$ cat src/rtl/capture_dump_deframer.sv
// Receiver for the UART capture dump: hunts the 15x0x55 + 0xAA sync pattern and reassembles
// 16-byte samples into 128-bit words. Define DEFRAMER_TIMEOUT_EN to enable the idle timeout.
module capture_dump_deframer #(
  parameter int unsigned SYNC_MIN = 15,
  parameter int unsigned TIMEOUT  = 20000
) (
  input  logic           clk,
  input  logic           reset_n,
  input  logic [7:0]     rx_data,
  input  logic           rx_valid,
  output logic [127:0]   word_data,
  output logic [8:0]     word_addr,
  output logic           word_valid,
  output logic           locked,
  output logic           frame_done,
  output logic           sync_error
);

  typedef enum logic [1:0] {StHunt, StData, StResync} state_e;

  localparam logic [3:0] SyncMin = 4'(SYNC_MIN);

  if (SYNC_MIN < 1 || SYNC_MIN > 15 || TIMEOUT < 1 || TIMEOUT > 65535) begin : g_param_check
    $error("capture_dump_deframer: SYNC_MIN or TIMEOUT out of range");
  end

  state_e         state_q, state_d;
  logic [3:0]     run_q, run_d;
  // Counts data bytes in DATA and sync bytes in RESYNC.
  logic [3:0]     byte_cnt_q, byte_cnt_d;
  logic [8:0]     addr_q, addr_d;
  logic [119:0]   asm_q, asm_d;
  logic [127:0]   word_data_q, word_data_d;
  logic [8:0]     word_addr_q, word_addr_d;
  logic           word_valid_q, word_valid_d;
  logic           frame_done_q, frame_done_d;
  logic           sync_error_q, sync_error_d;

`ifdef DEFRAMER_TIMEOUT_EN
  localparam logic [15:0] TimeoutVal = 16'(TIMEOUT);
  logic [15:0]    idle_q, idle_d;
`endif

  always_comb begin
    state_d      = state_q;
    run_d        = run_q;
    byte_cnt_d   = byte_cnt_q;
    addr_d       = addr_q;
    asm_d        = asm_q;
    word_data_d  = word_data_q;
    word_addr_d  = word_addr_q;
    word_valid_d = 1'b0;
    frame_done_d = 1'b0;
    sync_error_d = 1'b0;
`ifdef DEFRAMER_TIMEOUT_EN
    idle_d       = idle_q;
`endif

    unique case (state_q)
      StHunt: begin
        if (rx_valid) begin
          if (rx_data == 8'h55) begin
            if (run_q != 4'hF) run_d = run_q + 4'd1;
          end else if (rx_data == 8'hAA && run_q >= SyncMin) begin
            state_d    = StData;
            addr_d     = '0;
            byte_cnt_d = '0;
            run_d      = '0;
          end else begin
            run_d = '0;
          end
        end
      end
      StData: begin
        if (rx_valid) begin
          asm_d      = {asm_q[111:0], rx_data};
          byte_cnt_d = byte_cnt_q + 4'd1;
          if (byte_cnt_q == 4'hF) begin
            word_data_d  = {asm_q, rx_data};
            word_addr_d  = addr_q;
            word_valid_d = 1'b1;
            addr_d       = addr_q + 9'd1;
            if (addr_q == 9'h1FF) begin
              frame_done_d = 1'b1;
              state_d      = StHunt;
              run_d        = '0;
            end else if (addr_q[3:0] == 4'hF) begin
              state_d = StResync;
            end
          end
        end
      end
      StResync: begin
        if (rx_valid) begin
          if (byte_cnt_q != 4'hF && rx_data == 8'h55) begin
            byte_cnt_d = byte_cnt_q + 4'd1;
          end else if (byte_cnt_q == 4'hF && rx_data == 8'hAA) begin
            state_d    = StData;
            byte_cnt_d = '0;
          end else begin
            // The offending byte is dropped, not fed back into the hunt.
            sync_error_d = 1'b1;
            state_d      = StHunt;
            run_d        = '0;
            byte_cnt_d   = '0;
          end
        end
      end
      default: state_d = StHunt;
    endcase

`ifdef DEFRAMER_TIMEOUT_EN
    // A byte in the same cycle always wins over an expiring timer.
    if (state_q == StHunt || rx_valid) begin
      idle_d = '0;
    end else if (idle_q + 16'd1 == TimeoutVal) begin
      idle_d       = '0;
      sync_error_d = 1'b1;
      state_d      = StHunt;
      run_d        = '0;
      byte_cnt_d   = '0;
    end else begin
      idle_d = idle_q + 16'd1;
    end
`endif
  end

  always_ff @(posedge clk or negedge reset_n) begin
    if (!reset_n) begin
      state_q      <= StHunt;
      run_q        <= '0;
      byte_cnt_q   <= '0;
      addr_q       <= '0;
      asm_q        <= '0;
      word_data_q  <= '0;
      word_addr_q  <= '0;
      word_valid_q <= 1'b0;
      frame_done_q <= 1'b0;
      sync_error_q <= 1'b0;
`ifdef DEFRAMER_TIMEOUT_EN
      idle_q       <= '0;
`endif
    end else begin
      state_q      <= state_d;
      run_q        <= run_d;
      byte_cnt_q   <= byte_cnt_d;
      addr_q       <= addr_d;
      asm_q        <= asm_d;
      word_data_q  <= word_data_d;
      word_addr_q  <= word_addr_d;
      word_valid_q <= word_valid_d;
      frame_done_q <= frame_done_d;
      sync_error_q <= sync_error_d;
`ifdef DEFRAMER_TIMEOUT_EN
      idle_q       <= idle_d;
`endif
    end
  end

  assign word_data  = word_data_q;
  assign word_addr  = word_addr_q;
  assign word_valid = word_valid_q;
  assign frame_done = frame_done_q;
  assign sync_error = sync_error_q;
  assign locked     = (state_q != StHunt);

endmodule

$ cat config.mk
export PLATFORM = asap7
export DESIGN_NAME = capture_dump_deframer
export DESIGN_NICKNAME = d
export VERILOG_FILES = /design/src/rtl/capture_dump_deframer.sv
export SDC_FILE = /design/constraint.sdc
export NUM_CORES = 1
export LEC_CHECK = 0
export BUFFER_PORTS_ARGS = -buffer_cell BUFx2_ASAP7_75t_R
export CORE_MARGIN = 1
export CORE_UTILIZATION = 64
export CORNER = BC
export DETAILED_ROUTE_END_ITERATION = 10
export GPL_ROUTABILITY_DRIVEN = 0
export MAX_ROUTING_LAYER = M5
export PLACE_DENSITY = 0.87
export SLEW_MARGIN = 30
export SYNTH_ARGS = -nofsm -noshare
export SYNTH_HDL_FRONTEND = slang
export SYNTH_SLANG_ARGS = --single-unit
$ cat constraint.sdc
# times in ps, capacitances in fF
create_clock -name clk -period 380 [get_ports clk]
set_input_delay 76 -clock clk [delete_from_list [all_inputs] [get_ports clk]]
set_output_delay 76 -clock clk [all_outputs]
set_load 0.5 [all_outputs]
==> results.py, run 1 <==
metrics = {
    "outcome": {
        "status": "finished clean",
    },
    "critical_path": {
        "critical_path_required_ps": 439,
        "worst_setup_path_end_kind": "flip-flop",
        "crit_type": "reg -> reg",
        "crit_path_start_kind": "flip-flop",
        "cp_max_fo": 55,
        "cp.arrival_ps": 357,
    },
    "pwr": {
        "pwr_density_cell_mw_per_mm2": 9310,
        "p_leak_nw": 111,
        "peakVddDrop_mv": 4.55,
        "p_total_mw": 1.99,
    },
    "global_routing": {
        "track_usage": 0.143,
        "grt_max_degree": 116,
        "gr-total-overflow": 0,
        "grt_pass1_wl_mm": 5.25,
        "grt_pass1_vias": 10600,
    },
    "synthesis": {
        "synth-compound-area-share": 0.180,
        "syn_area_per_cell_um2": 0.162,
        "synthAdderAreaFrac": 0,
        "yosysTopAreaCell": "DFFASRHQNx1",
        "async_flop_share": 1.00,
        "synth_top_area_share": 0.583,
        "synth_area_leaders": "DFFASRHQNx1 58%, OA21x2 7.6%, AOI21x1 7.5%",
        "synth_seq_area_share": 0.583,
        "synth_xor_area_frac": 0.000884,
        "synthSimpleGateAreaFrac": 0.157,
        "synth.distinct_cells": 34,
        "synth_warnings": 1,
        "syn_area_um2": 181,
        "postSynthCellCount": 1123,
        "synth_comb_area_leader": "compound AO/OA/AOI/OAI gates",
        "yosys_register_bits": 279,
        "ys.flop_type": "DFFASRHQNx1",
    },
    "drt": {
        "finalWirelength_mm": 3.21,
        "drc": 0,
        "via_count": 11300,
        "detail_route.wl_per_cell_um": 1.89,
        "via_per_inst": 6.63,
        "firstDrtPassIters": 6,
        "initialDrtViolationCount": 342,
        "ant_nets": 0,
    },
    "clock_network": {
        "cts_buffers": 31,
        "cts_tree": "done",
        "cts_max_path_buffers": 3,
        "cts_sinks": 279,
        "cts-htree-levels": 1,
        "path_clk_slew_ps": 12,
        "post-cts-setup-buffers": 0,
        "clk-insertion-delay-late_ps": 77,
        "clockRootBuffer": "BUFx4",
        "cts_hold_buf": 0,
        "cts-resized-gates": 0,
    },
    "flow_run": {
        "maxCapViolCount": 0,
    },
    "finish": {
        "nets": 1562,
        "syn2layout_area_growth_pct": 17.8,
        "most-common-layout-cells": "279 x DFFASRHQNx1, 279 x TIEHIx1, 162 x BUFx2",
        "layout-drive-gt1-share": 0.331,
        "antenna_cells": 0,
        "fin_cells": 1698,
    },
    "sta": {
        "worst_pin_slew_ps": 120,
        "hold_viol_final": 0,
        "finalSetupTns_ps": 0,
        "relSlewSlack": 0.625,
        "min_period_over_period": 0.782,
        "min_period_ps": 297,
        "rsz0062_at_grt": "false",
        "skew_ps": 6.91,
        "finalSetupViolations": 0,
        "final_max_slew_viol_count": 0,
        "clock.fmax_mhz": 3370,
    },
    "floorplanning": {
        "die-area_um2": 355,
        "die_w_um": 18.8,
        "start_util": 0.645,
        "row_count": 62,
        "die_y_um": 18.8,
        "core_area_um2": 281,
        "top_level_ports": 152,
    },
    "placement": {
        "dpl.cell_count": 1639,
        "dpl.hpwl_mm": 2.26,
        "io_buffers": 151,
    },
    "hold_path": {
        "worstHoldPathType": "in -> reg",
    },
}
-- sequential cells by signal, indices dropped and copies added (netlist names) --
| signal | flops |
|---|---|
| sync_error | 1 |
| state_q | 2 |
| run_q | 4 |
| byte_cnt_q | 4 |
| word_data | 128 |
| word_valid | 1 |
| word_addr | 9 |
| frame_done | 1 |
| addr_q | 9 |
| asm_q | 120 |
-- stage by stage --
stage                      util  hold slack (ps)  worst slack (ps)  instance area, µm²
after floorplan               -             37.3               151                 194
after global placement    0.726             39.1              78.7                 204
after detailed placement  0.726             39.3              72.9                 204
after CTS                 0.757             13.0              93.6                 213
after global routing      0.760             9.82              80.9                 214
final                     0.760             15.3              82.9                 214
-- layout make-up --
cell class / instances / area, µm²
well taps: 124 / 3.62
inverters: 157 / 6.97
multi-input cells: 622 / 61.4
tie cells: 279 / 12.2
clock inverters: 2 / 0.423
repair buffers: 181 / 15.3
fillers: 1346 / 67.5
clock buffers: 54 / 8.06
flip-flops and latches: 279 / 106
-- synth_stat cells (7+ instances only) --
| library cell | count |
|---|---|
| BUFx12f | 10 |
| NAND2x1 | 130 |
| DFFASRHQNx1 | 279 |
| AND2x2 | 130 |
| OA21x2 | 135 |
| AOI21x1 | 117 |
| AO21x1 | 29 |
| OR3x1 | 10 |
| BUFx6f | 7 |
| BUFx3 | 14 |
| OR4x1 | 12 |
| BUFx2 | 31 |
| NOR2x1 | 16 |
| INVx1 | 154 |
-- routing by layer --
layer | vias up | track usage | routed length (µm)
M7 | - | - | 0
M6 | 0 | - | 0
M5 | 0 | 0.0240 | 105
M4 | 114 | 0.0209 | 348
M3 | 756 | 0.224 | 1640
M2 | 6263 | 0.272 | 1110
M1 | 4121 | - | -
-- cells by family after synthesis --
| kind of cell | Yosys count |
|---|---|
| AND/OR/NAND/NOR | 320 |
| AO/OA/AOI/OAI | 301 |
| flip-flops | 279 |
| buffers and inverters | 221 |
| XOR/XNOR | 1 |
| other | 1 |
-- power by group --
| part | switching [mW] | internal [mW] | total, mW |
|---|---|---|---|
| combinational | 0.0875 | 0.0622 | 0.150 |
| clock | 0.380 | 0.532 | 0.912 |
| sequential | 0.0109 | 0.916 | 0.927 |
-- path summary, 6_finish.rpt --
path,to,depth (start not counted),startpoint,slack [ps]
min reg2reg,byte_cnt_q[3],1,byte_cnt_q[3],40
min in group asynchronous,asm_q[56],1,reset_n,16
min,asm_q[4],2,rx_data[4],15
max,word_data[125],6,state_q[1],83
max reg2reg,word_data[125],6,state_q[1],83
max in group asynchronous,word_data[36],2,reset_n,277
-- worst max-delay path, cell delays in order, from the launching register on --
cell and delay, ps:
DFFASRHQNx1 68, INVx3 14, OR3x4 35, OR2x2 37
INVx5 43, BUFx3 34, OA21x2 19
Note: power is estimated with default switching activity, not from simulation.
==> run 2: changes to the inputs <==
Settings changed: CORE_UTILIZATION 64 to 59, PLACE_DENSITY 0.87 to 0.82.
Clock period 380 ps to 310 ps, I/O delays scaled along.
==> results.py, run 2 (same netlist as run 1, synthesis figures left out) <==
metrics = {
    "global_routing": {
        "track_usage": 0.135,
        "gr-total-overflow": 0,
        "grt_pass1_wl_mm": 5.25,
        "grt_pass1_vias": 10500,
        "grt_max_degree": 65,
    },
    "sta": {
        "finalSetupTns_ps": 0,
        "worst_pin_slew_ps": 230,
        "rsz0062_at_grt": "false",
        "final_max_slew_viol_count": 0,
        "relSlewSlack": 0.282,
        "skew_ps": 6.93,
        "min_period_ps": 267,
        "finalSetupViolations": 0,
        "min_period_over_period": 0.862,
        "hold_viol_final": 0,
        "clock.fmax_mhz": 3740,
    },
    "critical_path": {
        "cp.arrival_ps": 205,
        "crit_type": "reg -> out",
        "reg2regPathDepth": 6,
        "crit_path_start_kind": "flip-flop",
        "cp_max_fo": 9,
        "crit_buf_inv": 2,
        "worst_setup_path_end_kind": "output port",
        "critical_path_required_ps": 248,
        "max_stage_delay_ps": 68,
        "critPathSlowestCell": "DFFASRHQNx1",
        "worstPathCellList": "AND2x2, INVx1, BUFx2",
        "critPathTopFamily": "flip-flops",
        "critical_path_depth": 3,
    },
    "placement": {
        "dpl.cell_count": 1646,
        "placed_area_um2": 205,
        "dpl.hpwl_mm": 2.32,
        "io_buffers": 151,
    },
    "hold_path": {
        "worstHoldPathType": "in -> reg",
        "whs_path_depth": 2,
    },
    "pwr": {
        "p_total_mw": 2.45,
        "pwr_density_cell_mw_per_mm2": 11500,
        "p_leak_nw": 110,
        "peakVddDrop_mv": 3.34,
    },
    "floorplanning": {
        "die-area_um2": 382,
        "die_y_um": 19.5,
        "row_count": 64,
        "die_w_um": 19.5,
        "core_area_um2": 302,
        "top_level_ports": 152,
        "start_util": 0.600,
    },
    "finish": {
        "layout-drive-gt1-share": 0.334,
        "multi_input_area_um2": 61.4,
        "fill_cells": 1528,
        "largest_register_ffs": 128,
        "post-route-util": 0.707,
        "final_area_um2": 214,
        "antenna_cells": 0,
        "nets": 1569,
        "fin_cells": 1708,
        "seq_area_um2": 106,
        "syn2layout_area_growth_pct": 17.7,
        "most-common-layout-cells": "279 x DFFASRHQNx1, 279 x TIEHIx1, 165 x BUFx2",
    },
    "clock_network": {
        "clockRootBuffer": "BUFx4",
        "cts_tree": "done",
        "clk-insertion-delay-late_ps": 77,
        "cts-resized-gates": 0,
        "path_clk_slew_ps": 12,
        "cts_max_path_buffers": 3,
        "cts_sinks": 279,
        "cts_buffers": 31,
        "cts-htree-levels": 1,
    },
    "drt": {
        "firstDrtPassIters": 4,
        "finalWirelength_mm": 3.20,
        "via_count": 11200,
        "detail_route.wl_per_cell_um": 1.87,
        "via_per_inst": 6.55,
        "initialDrtViolationCount": 240,
        "ant_nets": 0,
        "drc": 0,
    },
    "outcome": {
        "status": "finished clean",
    },
    "flow_run": {
        "maxCapViolCount": 0,
    },
}
## run 2: layout make-up
type,instances,area share
Tie cell,279,0.0571
Multi-Input combinational cell,622,0.287
Inverter,157,0.0326
Clock inverter,3,0.00109
Sequential cell,279,0.495
Timing Repair Buffer,188,0.0713
Clock buffer,52,0.0380
Tap cell,128,0.0175
## run 2: worst paths after layout
kind	from	endpoint	slack, ps
worst min-delay path	rx_data[1]	asm_q[1]	4
min in group asynchronous	reset_n	word_data[89]	7
worst min register to register	byte_cnt_q[3]	byte_cnt_q[3]	39
worst max register to register	state_q[1]	word_data[116]	48
worst max-delay path	state_q[1]	locked	43
max in group asynchronous	reset_n	word_data[27]	211
## run 2: what timing repair did
action / 4_1_cts / 5_1_grt
endpoints found under the hold margin: 15 / 1
hold buffers: 6 / 1
setup buffers: 0 / 0
## run 2: stage by stage
step,setup slack (ps),hold slack (ps)
floorplan,94.5,37.3
global placement,53.5,38.7
CTS,40.2,0.644
detailed placement,51.3,38.9
global route,34.4,0.552
finish,42.7,4.44
## run 2: power by group
part           leakage (nW)  switching [mW]  internal [mW]
clock                  7.06           0.464          0.664
combinational          69.1           0.108         0.0768
sequential             34.3          0.0131           1.12
## run 2: layer usage
| layer | vias to the layer above | track usage | routed length, µm | share of wire |
|---|---|---|---|---|
| M2 | 6256 | 0.250 | 1150 | 0.36 |
| M4 | 126 | 0.0253 | 319 | 0.10 |
| M1 | 4134 | - | - | - |
| M3 | 671 | 0.211 | 1620 | 0.51 |
| M6 | 0 | - | 0 | 0 |
| M5 | 0 | 0.0222 | 106 | 0.033 |
| M7 | - | - | 0 | 0 |
